$ cat src/rtl/lsu_mem_stage.sv
// RV64I memory-access stage: legality/alignment check, single-outstanding dmem
// handshake, store lane steering and load right-alignment for the downstream filter.
module lsu_mem_stage #(
  parameter int XLEN      = 64,
  parameter int NREG_BITS = 5
) (
  input  logic                 clk,
  input  logic                 rst,
  input  logic                 req_valid,
  output logic                 req_ready,
  input  logic                 is_load,
  input  logic                 is_store,
  input  logic [2:0]           func3,
  input  logic [XLEN-1:0]      addr,
  input  logic [XLEN-1:0]      store_data,
  input  logic [NREG_BITS-1:0] rd_idx,
  output logic                 dmem_req_valid,
  input  logic                 dmem_req_ready,
  output logic                 dmem_we,
  output logic [XLEN-1:0]      dmem_addr,
  output logic [7:0]           dmem_wstrb,
  output logic [XLEN-1:0]      dmem_wdata,
  input  logic                 dmem_rvalid,
  input  logic [XLEN-1:0]      dmem_rdata,
  output logic                 ld_valid,
  output logic [2:0]           ld_func3,
  output logic [XLEN-1:0]      ld_data,
  output logic [NREG_BITS-1:0] ld_rd,
  output logic                 st_done,
  output logic                 exc_valid,
  output logic [1:0]           exc_cause,
  output logic [XLEN-1:0]      exc_addr
);

  typedef enum logic [1:0] {
    IDLE = 2'b00,
    REQ  = 2'b01,
    WAIT = 2'b10
  } state_t;

  state_t                 state_q;
  logic                   req_ready_q;
  logic                   dmem_req_valid_q;
  logic                   dmem_we_q;
  logic [XLEN-1:0]        dmem_addr_q;
  logic [7:0]             dmem_wstrb_q;
  logic [XLEN-1:0]        dmem_wdata_q;
  logic                   ld_valid_q;
  logic [2:0]             ld_func3_q;
  logic [XLEN-1:0]        ld_data_q;
  logic [NREG_BITS-1:0]   ld_rd_q;
  logic                   st_done_q;
  logic                   exc_valid_q;
  logic [1:0]             exc_cause_q;
  logic [XLEN-1:0]        exc_addr_q;
  logic [2:0]             func3_q;
  logic [NREG_BITS-1:0]   rd_q;
  logic [2:0]             off_q;

  logic [2:0]             size_mask_d;
  logic [1:0]             cause_d;
  logic [7:0]             strb_d;
  logic [XLEN-1:0]        wdata_d;

  function automatic logic [7:0] strobe(input logic [1:0] size, input logic [2:0] off);
    case (size)
      2'b00:   strobe = 8'h01 << off;
      2'b01:   strobe = 8'h03 << off;
      2'b10:   strobe = 8'h0F << off;
      2'b11:   strobe = 8'hFF;
      default: strobe = 8'h00;
    endcase
  endfunction

  // Decode the incoming op: cause 00 means legal; illegal outranks misaligned.
  always_comb begin
    case (func3[1:0])
      2'b00:   size_mask_d = 3'b000;
      2'b01:   size_mask_d = 3'b001;
      2'b10:   size_mask_d = 3'b011;
      2'b11:   size_mask_d = 3'b111;
      default: size_mask_d = 3'b000;
    endcase
    if ((is_load == is_store) || (is_store && func3[2]) || (is_load && (func3 == 3'b111))) begin
      cause_d = 2'b11;
    end else if ((addr[2:0] & size_mask_d) != 3'b000) begin
      cause_d = is_load ? 2'b01 : 2'b10;
    end else begin
      cause_d = 2'b00;
    end
    if (is_load) begin
      strb_d  = 8'h00;
      wdata_d = '0;
    end else begin
      strb_d  = strobe(func3[1:0], addr[2:0]);
      wdata_d = store_data << {addr[2:0], 3'b000};
    end
  end

  // Transaction FSM with all outputs registered; pulse outputs self-clear each cycle.
  always_ff @(posedge clk or posedge rst) begin
    if (rst) begin
      state_q          <= IDLE;
      req_ready_q      <= 1'b1;
      dmem_req_valid_q <= 1'b0;
      dmem_we_q        <= 1'b0;
      dmem_addr_q      <= '0;
      dmem_wstrb_q     <= 8'h00;
      dmem_wdata_q     <= '0;
      ld_valid_q       <= 1'b0;
      ld_func3_q       <= 3'b000;
      ld_data_q        <= '0;
      ld_rd_q          <= '0;
      st_done_q        <= 1'b0;
      exc_valid_q      <= 1'b0;
      exc_cause_q      <= 2'b00;
      exc_addr_q       <= '0;
      func3_q          <= 3'b000;
      rd_q             <= '0;
      off_q            <= 3'b000;
    end else begin
      ld_valid_q  <= 1'b0;
      st_done_q   <= 1'b0;
      exc_valid_q <= 1'b0;
      case (state_q)
        IDLE: begin
          if (req_valid) begin
            func3_q <= func3;
            rd_q    <= rd_idx;
            off_q   <= addr[2:0];
            if (cause_d != 2'b00) begin
              exc_valid_q <= 1'b1;
              exc_cause_q <= cause_d;
              exc_addr_q  <= addr;
            end else begin
              state_q          <= REQ;
              req_ready_q      <= 1'b0;
              dmem_req_valid_q <= 1'b1;
              dmem_we_q        <= is_store;
              dmem_addr_q      <= {addr[XLEN-1:3], 3'b000};
              dmem_wstrb_q     <= strb_d;
              dmem_wdata_q     <= wdata_d;
            end
          end else begin
            state_q <= IDLE;
          end
        end
        REQ: begin
          if (dmem_req_ready) begin
            dmem_req_valid_q <= 1'b0;
            if (dmem_we_q) begin
              state_q     <= IDLE;
              req_ready_q <= 1'b1;
              st_done_q   <= 1'b1;
            end else begin
              state_q <= WAIT;
            end
          end else begin
            state_q <= REQ;
          end
        end
        WAIT: begin
          if (dmem_rvalid) begin
            state_q     <= IDLE;
            req_ready_q <= 1'b1;
            ld_valid_q  <= 1'b1;
            ld_data_q   <= dmem_rdata >> {off_q, 3'b000};
            ld_func3_q  <= func3_q;
            ld_rd_q     <= rd_q;
          end else begin
            state_q <= WAIT;
          end
        end
        default: begin
          state_q          <= IDLE;
          req_ready_q      <= 1'b1;
          dmem_req_valid_q <= 1'b0;
        end
      endcase
    end
  end

  assign req_ready      = req_ready_q;
  assign dmem_req_valid = dmem_req_valid_q;
  assign dmem_we        = dmem_we_q;
  assign dmem_addr      = dmem_addr_q;
  assign dmem_wstrb     = dmem_wstrb_q;
  assign dmem_wdata     = dmem_wdata_q;
  assign ld_valid       = ld_valid_q;
  assign ld_func3       = ld_func3_q;
  assign ld_data        = ld_data_q;
  assign ld_rd          = ld_rd_q;
  assign st_done        = st_done_q;
  assign exc_valid      = exc_valid_q;
  assign exc_cause      = exc_cause_q;
  assign exc_addr       = exc_addr_q;

endmodule
$ cat config.mk
export PLATFORM = ihp-sg13g2
export DESIGN_NAME = lsu_mem_stage
export DESIGN_NICKNAME = d
export VERILOG_FILES = /design/src/rtl/lsu_mem_stage.sv
export SDC_FILE = /design/constraint.sdc
export NUM_CORES = 1
export LEC_CHECK = 0
export BUFFER_PORTS_ARGS = -buffer_cell sg13g2_buf_2
export CAP_MARGIN = 20
export CORE_UTILIZATION = 30
export DETAILED_ROUTE_END_ITERATION = 6
export HOLD_SLACK_MARGIN = 0.05
export PLACE_DENSITY = 0.55
export SLEW_MARGIN = 20
export SYNTH_ARGS = -nofsm -noshare
export SYNTH_HDL_FRONTEND = slang
export SYNTH_SLANG_ARGS = --single-unit
$ cat constraint.sdc
create_clock -name clk -period 9.4 [get_ports clk]
set_clock_uncertainty 0.15 [all_clocks]
set_input_delay 2.35 -clock clk [delete_from_list [all_inputs] [get_ports clk]]
set_output_delay 2.35 -clock clk [all_outputs]
set_load 0.01 [all_outputs]
$ cat ihp-sg13g2_excerpts/config.mk
# Excerpt of ihp-sg13g2/config.mk
# A value set with ?= is a default, which the design's own settings replace.
export DONT_USE_CELLS += \
sg13g2_lgcp_1 \
sg13g2_sighold \
sg13g2_slgcp_1 \
sg13g2_dfrbp_2
export MIN_ROUTING_LAYER    ?= Metal2
export MAX_ROUTING_LAYER    ?= Metal5
$ cat ihp-sg13g2_excerpts/tech.lef
# Excerpt of ihp-sg13g2/lef/sg13g2_tech.lef
LAYER Metal1
  TYPE ROUTING ;
  DIRECTION HORIZONTAL ;
  PITCH 0.42 ;
  WIDTH 0.16 ;
END Metal1
LAYER Metal2
  TYPE ROUTING ;
  DIRECTION VERTICAL ;
  PITCH 0.48 ;
  WIDTH 0.20 ;
END Metal2
LAYER Metal3
  TYPE ROUTING ;
  DIRECTION HORIZONTAL ;
  PITCH 0.42 ;
  WIDTH 0.20 ;
END Metal3
LAYER Metal4
  TYPE ROUTING ;
  DIRECTION VERTICAL ;
  PITCH 0.48 ;
  WIDTH 0.20 ;
END Metal4
LAYER Metal5
  TYPE ROUTING ;
  DIRECTION HORIZONTAL ;
  PITCH 0.42 ;
  WIDTH 0.20 ;
END Metal5
# Excerpt of ihp-sg13g2/lef/sg13g2_stdcell.lef
SITE CoreSite
  CLASS CORE ;
  SIZE 0.48 BY 3.78 ;
END CoreSite
$ cat ihp-sg13g2_excerpts/setRC.tcl
# Excerpt of ihp-sg13g2/setRC.tcl
# kohm/um and pF/um, for estimates until the routed wires are extracted.
set_layer_rc -layer Metal2 -resistance 2.53519E-03 -capacitance 1.69121E-04
set_layer_rc -layer Metal3 -resistance 1.54329E-03 -capacitance 1.82832E-04
set_layer_rc -layer Metal4 -resistance 6.31424E-04 -capacitance 1.66454E-04
set_layer_rc -layer Metal5 -resistance 6.84051E-04 -capacitance 8.57431E-05
set_wire_rc -signal -resistance 2.07259E-03 -capacitance 1.73072E-04
set_wire_rc -clock -resistance 2.48603E-03 -capacitance 1.44812E-04
$ cat ihp-sg13g2_excerpts/cells.lib
/* An excerpt, not the whole library; the values are those that the flow read. Cells: for some kinds
   of gate, the type with the most total area after synthesis of the first run. It also covers part
   of the worst setup path after layout of the first run. Delay tables are given for some arcs of
   that path, cut to the rows and columns near its slews and loads. Of an arc's conditions, only
   those that set its delay on the path are kept. Everything else is left out. */
/* ihp-sg13g2/lib/sg13g2_stdcell_typ_1p20V_25C.lib */
library (sg13g2_stdcell_typ_1p20V_25C) {
  delay_model : table_lookup;
  capacitive_load_unit (1,pf);
  leakage_power_unit : "1pW";
  time_unit : "1ns";
  voltage_unit : "1V";
  input_threshold_pct_fall : 50;
  input_threshold_pct_rise : 50;
  nom_temperature : 25;
  nom_voltage : 1.2;
  output_threshold_pct_fall : 50;
  output_threshold_pct_rise : 50;
  slew_lower_threshold_pct_fall : 20;
  slew_lower_threshold_pct_rise : 20;
  slew_upper_threshold_pct_fall : 80;
  slew_upper_threshold_pct_rise : 80;
  operating_conditions (sg13g2_stdcell_typ_1p20V_25C) {
    process : 1;
    temperature : 25;
    voltage : 1.2;
  }
  lu_table_template (TIMING_DELAY_7x7ds1) {
    variable_1 : input_net_transition;
    variable_2 : total_output_net_capacitance;
  }
  cell (sg13g2_a21o_1) {
    area : 12.7008;
    pin (X) {
      direction : "output";
      function : "((A1*A2)+B1)";
      timing () {
        related_pin : "B1";
        timing_sense : positive_unate;
        timing_type : combinational;
        when : "(A1 * !A2)";
        cell_fall (TIMING_DELAY_7x7ds1) {
          index_1 ("0.0186, 0.0966");
          index_2 ("0.039, 0.0648");
          values ( \
            "0.190701, 0.248833", \
            "0.223801, 0.282021" \
          );
        }
      }
    }
    pin (A1) {
      direction : "input";
      capacitance : 0.00271758;
    }
    pin (A2) {
      direction : "input";
      capacitance : 0.00280734;
    }
    pin (B1) {
      direction : "input";
      capacitance : 0.00263163;
    }
  }
  cell (sg13g2_a21oi_2) {
    area : 14.5152;
    pin (Y) {
      direction : "output";
      function : "!((A1*A2)+B1)";
      timing () {
        related_pin : "A1";
        timing_sense : negative_unate;
        timing_type : combinational;
        cell_rise (TIMING_DELAY_7x7ds1) {
          index_1 ("0.0966, 0.174");
          index_2 ("0.001, 0.0468");
          values ( \
            "0.0672979, 0.210893", \
            "0.0802396, 0.238021" \
          );
        }
      }
      timing () {
        related_pin : "A2";
        timing_sense : negative_unate;
        timing_type : combinational;
        cell_fall (TIMING_DELAY_7x7ds1) {
          index_1 ("0.0966, 0.174");
          index_2 ("0.001, 0.0468");
          values ( \
            "0.0687005, 0.175312", \
            "0.0866366, 0.20758" \
          );
        }
      }
    }
    pin (A1) {
      direction : "input";
      capacitance : 0.00581304;
    }
    pin (A2) {
      direction : "input";
      capacitance : 0.00608028;
    }
    pin (B1) {
      direction : "input";
      capacitance : 0.00564011;
    }
  }
  cell (sg13g2_a22oi_1) {
    area : 10.8486;
    cell_leakage_power : 138.865;
    pin (Y) {
      direction : "output";
      function : "!((A1*A2)+(B1*B2))";
    }
    pin (A1) {
      direction : "input";
      capacitance : 0.00310361;
    }
    pin (A2) {
      direction : "input";
      capacitance : 0.00309569;
    }
    pin (B1) {
      direction : "input";
      capacitance : 0.00303787;
    }
    pin (B2) {
      direction : "input";
      capacitance : 0.00301539;
    }
  }
  cell (sg13g2_buf_1) {
    area : 7.2576;
    pin (X) {
      direction : "output";
      function : "A";
      timing () {
        related_pin : "A";
        timing_sense : positive_unate;
        timing_type : combinational;
        cell_rise (TIMING_DELAY_7x7ds1) {
          index_1 ("0.0186, 0.0966, 0.174, 0.3294, 0.6408");
          index_2 ("0.0234, 0.039, 0.0648, 0.108");
          values ( \
            "0.115315, 0.158891, 0.230819, 0.350969", \
            "0.149228, 0.192875, 0.26469, 0.385024", \
            "0.170779, 0.214343, 0.286279, 0.406452", \
            "0.202704, 0.246186, 0.317797, 0.437829", \
            "0.249008, 0.292117, 0.363637, 0.483223" \
          );
        }
      }
    }
    pin (A) {
      direction : "input";
      capacitance : 0.00226339;
    }
  }
  cell (sg13g2_buf_2) {
    area : 9.072;
    pin (X) {
      direction : "output";
      function : "A";
      timing () {
        related_pin : "A";
        timing_sense : positive_unate;
        timing_type : combinational;
        cell_rise (TIMING_DELAY_7x7ds1) {
          index_1 ("0.0186, 0.0966");
          index_2 ("0.001, 0.0468, 0.078, 0.1296");
          values ( \
            "0.0560683, 0.126202, 0.169967, 0.241918", \
            "0.0935084, 0.164723, 0.20844, 0.280341" \
          );
        }
      }
    }
    pin (A) {
      direction : "input";
      capacitance : 0.00261926;
    }
  }
  cell (sg13g2_dfrbpq_1) {
    area : 48.9888;
    cell_leakage_power : 510.516;
    pin (Q) {
      direction : "output";
      function : "IQ";
    }
    pin (CLK) {
      direction : "input";
      capacitance : 0.00276968;
    }
    pin (D) {
      direction : "input";
      capacitance : 0.00141962;
    }
    pin (RESET_B) {
      direction : "input";
      capacitance : 0.00508666;
    }
    ff (IQ,IQN) {
      clear : "RESET_B'";
      clocked_on : "CLK";
      next_state : "D";
    }
  }
  cell (sg13g2_mux2_1) {
    area : 18.144;
    cell_leakage_power : 246.339;
    pin (X) {
      direction : "output";
      function : "(!S*A0)+(S*A1)";
      timing () {
        related_pin : "S";
        timing_sense : negative_unate;
        timing_type : combinational;
        when : "(A0 * !A1)";
        cell_fall (TIMING_DELAY_7x7ds1) {
          index_1 ("0.0966, 0.174, 0.3294, 0.6408");
          index_2 ("0.001, 0.0234, 0.039");
          values ( \
            "0.171992, 0.237997, 0.274246", \
            "0.193266, 0.259153, 0.295551", \
            "0.223782, 0.289763, 0.326061", \
            "0.268417, 0.334422, 0.370815" \
          );
        }
      }
    }
    pin (A0) {
      direction : "input";
      capacitance : 0.00278055;
    }
    pin (A1) {
      direction : "input";
      capacitance : 0.00288461;
    }
    pin (S) {
      direction : "input";
      capacitance : 0.00505031;
    }
  }
  cell (sg13g2_nand2_1) {
    area : 7.2576;
    cell_leakage_power : 81.2456;
    pin (Y) {
      direction : "output";
      function : "!(A*B)";
    }
    pin (A) {
      direction : "input";
      capacitance : 0.00288593;
    }
    pin (B) {
      direction : "input";
      capacitance : 0.00297812;
    }
  }
  cell (sg13g2_o21ai_1) {
    area : 9.072;
    cell_leakage_power : 126.64;
    pin (Y) {
      direction : "output";
      function : "!((A1+A2)*B1)";
    }
    pin (A1) {
      direction : "input";
      capacitance : 0.00337155;
    }
    pin (A2) {
      direction : "input";
      capacitance : 0.0033406;
    }
    pin (B1) {
      direction : "input";
      capacitance : 0.00320963;
    }
  }
}
Yosys cells after proc, flatten, opt, wreduce, memory -nomap -nowiden
Index checks and enable logic that the tools add are counted.
{ "op_classes": {"eq_ne": 13, "n_shift": 5, "n_mux": 31, "bitwise": 3, "reduce_logical": 14} }
{ "ops": {"columns": ["op", "count"], "rows": [
  ["64-bit 2-to-1 mux", 1],
  ["64-bit by 6-bit left shift with 64-bit output", 1],
  ["64-bit by 6-bit >> shifter with 64-bit output", 1],
  ["8-bit case mux with 4 select lines", 1],
  ["1-bit 2-to-1 mux", 16],
  ["2-bit 2-to-1 mux", 8],
  ["3-bit case mux with 4 select lines", 1],
  ["2-bit != test, second input constant", 5],
  ["8-bit 2-to-1 mux", 1],
  ["1-bit by 3-bit left shift with 8-bit output, first input constant", 1],
  ["2-bit by 3-bit left shift with 8-bit output, first input constant", 1],
  ["4-bit by 3-bit left shift with 8-bit output, first input constant", 1],
  ["2-bit equality test, second input constant", 3],
  ["1-bit case mux with 3 select lines", 2],
  ["2-bit case mux with 3 select lines", 1],
  ["3-bit AND reduction", 2],
  ["5-bit AND reduction", 1],
  ["2-bit by 1-bit equality test with 1-bit output, second input constant", 2],
  ["2-bit zero test", 2],
  ["2-bit AND reduction", 2],
  ["4-bit AND reduction", 1],
  ["3-bit AND", 1],
  ["3-bit equality test, second input constant", 1],
  ["3-bit != test, second input constant", 1],
  ["6 further kinds", 9]
]} }
{ "totals": {"regBits": 290, "inputBits": 207, "output_inout_bits": 280, "wordCells": 84} }

Longest topological paths before layout
Gate-level depths: netlist of the first run.
{ "depth": {"depth_word": 10, "depth_mapped": 10, "ltp_nobuf": 5} }

Worst setup path before layout of the first run
OpenSTA, ideal clock, no wires.
{ "synth_path": {"path_kind": "input -> register", "start": "input addr[1]", "end": "register dmem_wdata_q[24] (netlist: dmem_wdata[24])", "arrival_ps": 3178, "path_slack_ps": 5956, "path_stages": 9, "path_cell_list": "buf_4 nor2_2 a21o_1 buf_4 nand3_1 buf_4 buf_8 nor4_1 a21o_1"} }
{ "synth_via": {"elab_chain_len": 7, "elab_cells_between_ends": 9, "cone_classes": "1 x shift; 3 x mux; 2 x bitwise; 3 x reduce/logical"} }
{ "synth_lines": {"columns": ["item", "line_no", "rtl"], "rows": [
  ["start, declared", "14", "input logic [XLEN-1:0] addr,"],
  ["3-bit AND", "86", "end else if ((addr[2:0] & size_mask_d) != 3'b000) begin"],
  ["3-bit nonzero test", "86", null],
  ["2-bit 2-to-1 mux", "86", null],
  ["2-bit 2-to-1 mux", "84", "if ((is_load == is_store) || (is_store && func3[2]) || (is_load && (func3 == 3'b111))) begin"],
  ["2-bit nonzero test", "131", "if (cause_d != 2'b00) begin"],
  ["1-bit NOT (no line)", null, null],
  ["3-bit AND reduction (no line)", null, null],
  ["end signal, assigned", "142", "dmem_wdata_q <= wdata_d;"],
  ["end, declared", "47", "logic [XLEN-1:0] dmem_wdata_q;"]
]} }
Several ways; a longest one is shown, not always the timed one.
A chain may end at the register's enable or synchronous reset.

Worst setup path after layout of the first run
{ "layout_path": {"start": "input func3[0]", "end": "register exc_addr_q[15] (netlist: exc_addr[15])"} }
{ "layout_via": {"elab_chain_len": 8, "elab_cells_between_ends": 14, "cone_classes": "4 x eq/ne; 3 x mux; 1 x bitwise; 6 x reduce/logical"} }
{ "layout_lines": {"columns": ["item", "line_no", "rtl"], "rows": [
  ["start, declared", "13", "input logic [2:0] func3,"],
  ["2-bit equality test (tied with other cells)", "77", "case (func3[1:0])"],
  ["3-bit case mux with 4 select lines", "77", null],
  ["3-bit AND", "86", null],
  ["3-bit nonzero test", "86", null],
  ["2-bit 2-to-1 mux", "86", null],
  ["2-bit 2-to-1 mux (*)", "84", null],
  ["2-bit nonzero test (*)", "131", null],
  ["3-bit AND reduction (no line) (*)", null, null],
  ["end signal, assigned", "134", "exc_addr_q <= addr;"],
  ["end, declared", "55", "logic [XLEN-1:0] exc_addr_q;"]
]} }
Mark *: on every way between the ends. The rest lies on a longest branch, timed or not.

The excerpt's cells in the synthesized netlist of the first run
{ "synth_cells_by_type": {"columns": ["cell", "count", "total_area_um2"], "rows": [
  ["dfrbpq_1", 290, 14206.8],
  ["mux2_1", 234, 4245.7],
  ["o21ai_1", 113, 1025.1],
  ["nand2_1", 123, 892.7],
  ["a22oi_1", 78, 846.2],
  ["a21o_1", 34, 431.8],
  ["buf_1", 41, 297.6],
  ["buf_2", 28, 254.0],
  ["a21oi_2", 2, 29.0],
  ["types not in the excerpt (22)", 364, 3650.6],
  ["total", 1307, 25879.5]
]} }

Slew, load and delay along the final worst setup path of the first run
With extracted wires. A load is pins plus wire; the timer also models wire resistance, so a delay can differ from the table's value at that load.
{ "layout_launch": {"path_kind": "input -> register", "port_arrival_ns": 2.3500} }
{ "layout_path_arcs": {"columns": ["cell", "arc", "edges", "input_wire_delay_ns", "in_slew_ns", "fanout", "load_cap_pF", "arc_delay_ns", "t_out_ns"], "rows": [
  ["buf_2", "A to X", "rise to rise", 0.0001, 0.0001, 8, 0.0581, 0.1311, 2.4812],
  ["a21oi_2", "A2 to Y", "rise to fall", 0.0034, 0.1249, 2, 0.0099, 0.0970, 2.5816],
  ["a21o_1", "B1 to X", "fall to fall", 0.0001, 0.0600, 7, 0.0408, 0.2113, 2.7930],
  ["a21oi_2", "A1 to Y", "fall to rise", 0.0017, 0.1357, 6, 0.0366, 0.1905, 2.9852],
  ["buf_1", "A to X", "rise to rise", 0.0004, 0.1833, 6, 0.0328, 0.1987, 3.1843],
  ["buf_1", "A to X", "rise to rise", 0.0005, 0.1400, 5, 0.0280, 0.1740, 3.3588],
  ["buf_1", "A to X", "rise to rise", 0.0004, 0.1206, 7, 0.0432, 0.2108, 3.5701],
  ["buf_1", "A to X", "rise to rise", 0.0009, 0.1812, 8, 0.0496, 0.2448, 3.8158],
  ["buf_1", "A to X", "rise to rise", 0.0012, 0.2071, 8, 0.0508, 0.2533, 4.0703],
  ["buf_1", "A to X", "rise to rise", 0.0010, 0.2117, 8, 0.0551, 0.2663, 4.3376],
  ["mux2_1", "S to X", "rise to fall", 0.0012, 0.2290, 1, 0.0044, 0.2141, 4.5529]
]} }
{ "layout_capture": {"arrival_ns": 4.5530, "required_time_ns": 9.4004, "path_slack_ns": 4.8474} }

==> flow_summary.yaml, run 1 <==
synth:
  avgSynthCellArea_um2: 19.8
  synth_top_cell_by_area: "dfrbpq_1"
  synth_flop_cell: "dfrbpq_1"
  synth.top_cell.area_share: 0.549
  yosys-top-cells-count: "dfrbpq_1 (290), mux2_1 (234), nand2_1 (123), o21ai_1 (113), a22oi_1 (78)"
  ys_seq_area_frac: 0.549
  syn_inst: 1307
  synth-seq-cells: 290
  synth.most_common_cell: "dfrbpq_1"
  syn_area_um2: 25900
  synth_warnings: 1
  yosysUniqueCellTypes: 31
  synthTopCellsByArea: "dfrbpq_1 (55%), mux2_1 (16%), o21ai_1 (4.0%)"
setup_path:
  cp_common_cell: "buf_1"
  reg2reg_depth: 10
  r2r_setup_slack_ns: 6.90
  cp-start-kind: "primary input"
  worstPathMaxFanout: 8
  cp_slowest_cell: "buf_1"
  cp.arrival_ns: 4.55
  cp_slowest_stage_delay_ns: 0.27
  required_ns: 9.40
  critPathKind: "in -> reg"
  endpoint_kind: "flip-flop"
  r2r-end: "exc_addr[15]"
  r2r-start: "state_q[0]"
  worstPathCellList: "buf_2 > a21oi_2 > a21o_1 > a21oi_2 > buf_1 > buf_1 > buf_1 > buf_1 > buf_1 > buf_1 > mux2_1"
placed_design:
  io_buffers: 483
  placed_cells: 1858
  place_congestion: 0.579
  hpwl_um: 61700
cts:
  clock_sinks: 290
  clock_latency_ns: 0.27
  numCtsBuffers: 46
  h-tree-depth: 3
  cts_resized: 0
  root_buffer: "buf_16"
  postCtsSetupBuffers: 0
  cts_tree: "built"
  path_clk_slew_ns: 0.03
  cts_max_path_buffers: 3
  hold_buffers: 0
grt:
  grt_first_pass_wirelength_um: 106000
  grt.overflow.total: 0
  antenna_found_initial: 0
  grt_pass1_vias: 12800
  gr-usage-all-layers: 0.0879
  grt_start_max_net_pins: 9
sta:
  setup_tns_ns: 0
  setup_viol: 0
  worstMarginPinSlew_ns: 0.549
  drv_fanout: 0
  fin_hold_ws_ns: 0.130
  hold_viol: 0
  fin_crit_ns: 4.55
  period_share: 0.484
  slew_headroom: 0.781
  rsz0062_at_grt: "no"
  final-max-slew-violation-count: 0
  fmax_mhz: 220
route:
  routed_wl_um: 75200
  antenna_left: 0
  metal3WireLength_um: 33300
  drc: 0
  wl_per_cell_um: 39.4
  dr_total_vias: 12000
  drt-metal2-wl_um: 40100
  drtPass1Iterations: 4
  drtIter0Drc: 666
  metal4WireLength_um: 1850
  vias_per_cell: 6.30
floorplanning:
  nWellTaps: 0
  fp.dieH_um: 329
  die_x_um: 329
  rows: 77
  core_um2: 85400
  dieArea_um2: 108000
  floorplan.initialDensity: 0.303
  io_pins: 487
pwr:
  power.switching_mw: 0.975
  irDropWorstVdd_mv: 1.14
  power_density_nw_per_um2: 133
  p_leak_nw: 3520
  switching_share: 0.225
  internal-power_mw: 3.35
  p_comb_frac: 0.202
  power_frac_seq: 0.527
  clkPwrFrac: 0.271
layout:
  layout-drive-gt1-share: 0.289
  area_delta_synth_final_pct: 25.8
  n_antenna_cell: 0
  nets: 2113
  fin_cells: 1908
hold_path:
  hold_end: "dmem_wstrb[4]"
  hold_depth: 2
  worstHoldStart: "dmem_wstrb[4]"
  hold_class: "reg -> reg"
flow_run:
  max_cap_violations: 0
run_status:
  status: "finished, final reports clean"
[stage by stage]
step	area, µm²	utilization	total power [mW]	worst slack (ns)
2_1_floorplan	25900	-	2.74	1.80
5_1_grt	32600	0.382	4.50	4.71
3_3_place_gp	30300	0.355	3.17	4.62
6_report	32600	0.382	4.33	4.85
4_1_cts	32600	0.382	4.36	4.89
3_5_place_dp	30300	0.355	3.18	4.55
[cell usage in the layout, fill, tap and decap left out, types with 3 or more instances in the layout]
master / instances
a21o_1: 34
a21oi_1: 60
a221oi_1: 21
a22oi_1: 78
and2_1: 11
buf_1: 173
buf_16: 50
buf_2: 483
dfrbpq_1: 290
inv_1: 48
mux2_1: 234
nand2_1: 123
nand2b_1: 31
nand3_1: 11
nand3b_1: 3
nor2_1: 52
nor2_2: 3
nor2b_1: 54
nor3_1: 11
nor4_2: 9
o21ai_1: 113
or2_1: 4
tielo: 3
[sequential cells by signal, summed over array words and instances (netlist names)]
signal,flops
ld_func3,3
exc_cause,2
state_q,2
exc_addr,64
dmem_addr,61
req_ready,1
dmem_wstrb,8
func3_q,3
st_done,1
dmem_req_valid,1
dmem_we,1
ld_data,64
off_q,3
ld_rd,5
rd_q,5
dmem_wdata,64
exc_valid,1
ld_valid,1
[cell families after synthesis]
group,Yosys count,synth area share
and+or+nand+nor,316,0.104
AOI/OAI and AO/OA,308,0.123
DFF,290,0.549
muxes,235,0.166
buffers and inverters,157,0.0582
other,1,0.000280
[worst max-delay path: cells and delay by family]
| kind | cells | cell delay [ns] |
|---|---|---|
| muxes | 1 | 0.21 |
| AOI/OAI and AO/OA | 3 | 0.50 |
| buffers and inverters | 7 | 1.47 |
[power by group through the flow]
stage | Combinational [mW] | Clock (mW) | Sequential [mW]
after global placement | 0.875 | 0 | 2.30
after floorplan | 0.387 | 0 | 2.35
after global routing | 0.949 | 1.23 | 2.31
after CTS | 0.885 | 1.19 | 2.29
final | 0.873 | 1.17 | 2.28
after detailed placement | 0.882 | 0 | 2.30
[worst max-delay path by stage]
stage | from | to | cells after the start
6_report | func3[0] | exc_addr[15] | 11
5_1_grt | func3[0] | exc_addr[22] | 11
4_1_cts | func3[0] | exc_addr[13] | 11
3_5_place_dp | func3[0] | exc_addr[14] | 11
3_3_place_gp | func3[0] | exc_addr[17] | 11
2_1_floorplan | rst | dmem_addr[10] | 1
[final cells by class]
cell class | instances | area, µm²
sequential | 290 | 14200
fill | 5349 | 52800
multi-input combinational | 859 | 10200
timing repair buffer | 656 | 5640
inverter | 50 | 276
tie | 3 | 21.8
clock buffer | 50 | 2270
[metal layers]
layer	part of all wire	vias to the layer above	global-route usage
Metal5	0	-	0
Metal1	-	6014	-
Metal2	0.53	5798	0.217
Metal4	0.025	0	0.000550
Metal3	0.44	212	0.141
Note: power is estimated with default switching activity, not from simulation.
==> run 2: changes to the inputs <==
--- a/config.mk
+++ b/config.mk
@@ -5,12 +5,13 @@
 export SDC_FILE = /design/constraint.sdc
 export NUM_CORES = 1
 export LEC_CHECK = 0
+export ABC_AREA = 1
 export BUFFER_PORTS_ARGS = -buffer_cell sg13g2_buf_2
 export CAP_MARGIN = 20
 export CORE_UTILIZATION = 30
 export DETAILED_ROUTE_END_ITERATION = 6
 export HOLD_SLACK_MARGIN = 0.05
-export PLACE_DENSITY = 0.55
+export PLACE_DENSITY = 0.57
 export SLEW_MARGIN = 20
 export SYNTH_ARGS = -nofsm -noshare
 export SYNTH_HDL_FRONTEND = slang
==> constraint.sdc (replaced) <==
create_clock -name clk -period 3.75 [get_ports clk]
set_clock_uncertainty 0.15 [all_clocks]
set_input_delay 0.9375 -clock clk [delete_from_list [all_inputs] [get_ports clk]]
set_output_delay 0.9375 -clock clk [all_outputs]
set_load 0.01 [all_outputs]
==> flow_summary.yaml, run 2 <==
sta:
  setup_tns_ns: 0
  worstMarginPinSlew_ns: 0.388
  fmax_mhz: 398
  rsz0062_at_grt: "no"
  final-max-slew-violation-count: 0
  period_share: 0.670
  slew_headroom: 0.845
  drv_fanout: 0
  fin_crit_ns: 2.51
  hold_viol: 0
  setup_viol: 0
cts:
  root_buffer: "buf_16"
  cts_tree: "built"
  cts_max_path_buffers: 3
  clock_latency_ns: 0.27
  postCtsSetupBuffers: 0
  path_clk_slew_ns: 0.03
  h-tree-depth: 3
  cts_resized: 0
  hold_buffers: 0
  clock_sinks: 290
  numCtsBuffers: 46
synth:
  synth.most_common_cell: "nand2_1"
  synth_warnings: 1
  synth_xor_area_frac: 0
  synth_compound_area_frac: 0.142
  ys_seq_area_frac: 0.528
  synth.top_cell.area_share: 0.528
  synth_comb_area_leader: "simple AND/OR/NAND/NOR gates"
  synth_top_cell_by_area: "dfrbpq_1"
  yosysUniqueCellTypes: 25
  syn_inst: 1851
  synth-seq-cells: 290
  synthTopCellsByArea: "dfrbpq_1 (53%), nand2_1 (17%), o21ai_1 (10%)"
  yosys.area_share.simple: 0.237
  synth_flop_cell: "dfrbpq_1"
  avgSynthCellArea_um2: 14.5
  yosys-top-cells-count: "nand2_1 (613), o21ai_1 (308), dfrbpq_1 (290), inv_1 (175), nand3_1 (114)"
  synth_mux_area_frac: 0.00405
  syn_area_um2: 26900
route:
  antenna_left: 0
  wl_per_cell_um: 32.8
  vias_per_cell: 5.94
  drc: 0
  drtPass1Iterations: 5
  dr_total_vias: 14700
  routed_wl_um: 81200
  drtIter0Drc: 818
pwr:
  power_frac_seq: 0.535
  internal-power_mw: 8.13
  fin_total_pwr_mw: 10.7
  irDropWorstVdd_mv: 4.91
  switching_share: 0.238
  p_leak_nw: 3560
  power_density_nw_per_um2: 316
  p_comb_frac: 0.190
  clkPwrFrac: 0.276
  power.switching_mw: 2.54
placed_design:
  io_buffers: 483
  hpwl_um: 67600
  place_area_um2: 31500
  place_congestion: 0.616
  placed_cells: 2430
layout:
  regArea_um2: 14200
  final_cell_mix: "nand2_1 (613), buf_2 (489), o21ai_1 (308), dfrbpq_1 (290), buf_1 (219)"
  layout-drive-gt1-share: 0.225
  area_delta_synth_final_pct: 25.6
  multi_input_area_um2: 10300
  n_antenna_cell: 0
  fin_cells: 2480
  n_fill_cell: 5742
  final_common_cell: "nand2_1"
  nets: 2685
  final_area_um2: 33800
  final_util: 0.383
setup_path:
  cp-start-kind: "primary input"
  startpoint: "addr[0]"
  required_ns: 3.73
  worstPathMaxFanout: 8
  r2r_setup_slack_ns: 1.71
  critPathKind: "in -> reg"
  r2r-start: "state_q[0]"
  endpoint_kind: "flip-flop"
  cp.arrival_ns: 2.49
floorplanning:
  nWellTaps: 0
  io_pins: 487
  die_x_um: 334
  rows: 78
  dieArea_um2: 112000
  core_um2: 88200
  floorplan.initialDensity: 0.305
  fp.dieH_um: 334
flow_run:
  max_cap_violations: 0
grt:
  grt_start_max_net_pins: 9
  grt.overflow.total: 0
  grt_first_pass_wirelength_um: 116000
  gr-usage-all-layers: 0.0915
  top_usage_layer: "Metal2"
  antenna_found_initial: 0
  grtUsagemetal4: 0.00212
  use_metal3: 0.153
  metal2_usage: 0.217
  grt_pass1_vias: 15000
hold_path:
  worstHoldStart: "dmem_req_valid"
  hold_class: "reg -> reg"
run_status:
  status: "finished, final reports clean"
run 2: changes by cell type after synthesis, sizes merged, moves of 46 or more:
cell,change
a22oi,-46
nor2b,-49
mux2,-228
nand3,+103
nand2,+491
inv,+129
o21ai,+195
run 2: stage by stage:
step                      hold slack (ns)  worst slack, ns
after floorplan                     0.131             1.19
after global placement              0.127             1.01
after detailed placement            0.128            0.952
after CTS                           0.137             1.28
after global routing                0.148             1.12
final                               0.132             1.24
run 2: cell type report:
type,instances,share of cell area
Clock buffer,50,0.0671
Inverter,179,0.0292
Multi-Input combinational cell,1250,0.305
Sequential cell,290,0.420
Tie cell,3,0.000644
Timing Repair Buffer,708,0.178
run 2: cell families after synthesis:
family | count (synthesis)
AO/OA/AOI/OAI | 413
buffers and inverters | 310
flip-flops | 290
multiplexers | 6
other | 1
AND/OR/NAND/NOR | 831
run 2: final timing paths:
check	to	cells past startpoint
worst max-delay path	exc_addr[31]	12
worst min-delay path	dmem_req_valid	2
worst max register to register	exc_addr[31]	9
worst min register to register	dmem_req_valid	2
max in group asynchronous	exc_addr[17]	6
min in group asynchronous	ld_data[44]	2
run 2: power by group through the flow:
stage                     Combinational, mW  Clock (mW)  Sequential (mW)
after detailed placement               2.05           0             5.73
after global placement                 2.02           0             5.74
final                                  2.03        2.94             5.71
after floorplan                       0.826           0             5.78
after CTS                              2.05        2.97             5.71
after global routing                   2.24        3.09             5.77
run 2: critical path: stages:
cell and delay [ns]:
buf_2 0.09, buf_1 0.12, nor2_2 0.10, nor2_2 0.06
nor2_2 0.07, nand3_1 0.15, nand2_1 0.25, buf_1 0.22
buf_2 0.16, buf_1 0.17, nand2_1 0.10, o21ai_1 0.06
run 2: routing by layer:
metal / wire [µm] / part of all wire
Metal5: 54 / 0.00066
Metal4: 2370 / 0.029
Metal3: 37700 / 0.46
Metal2: 41100 / 0.51
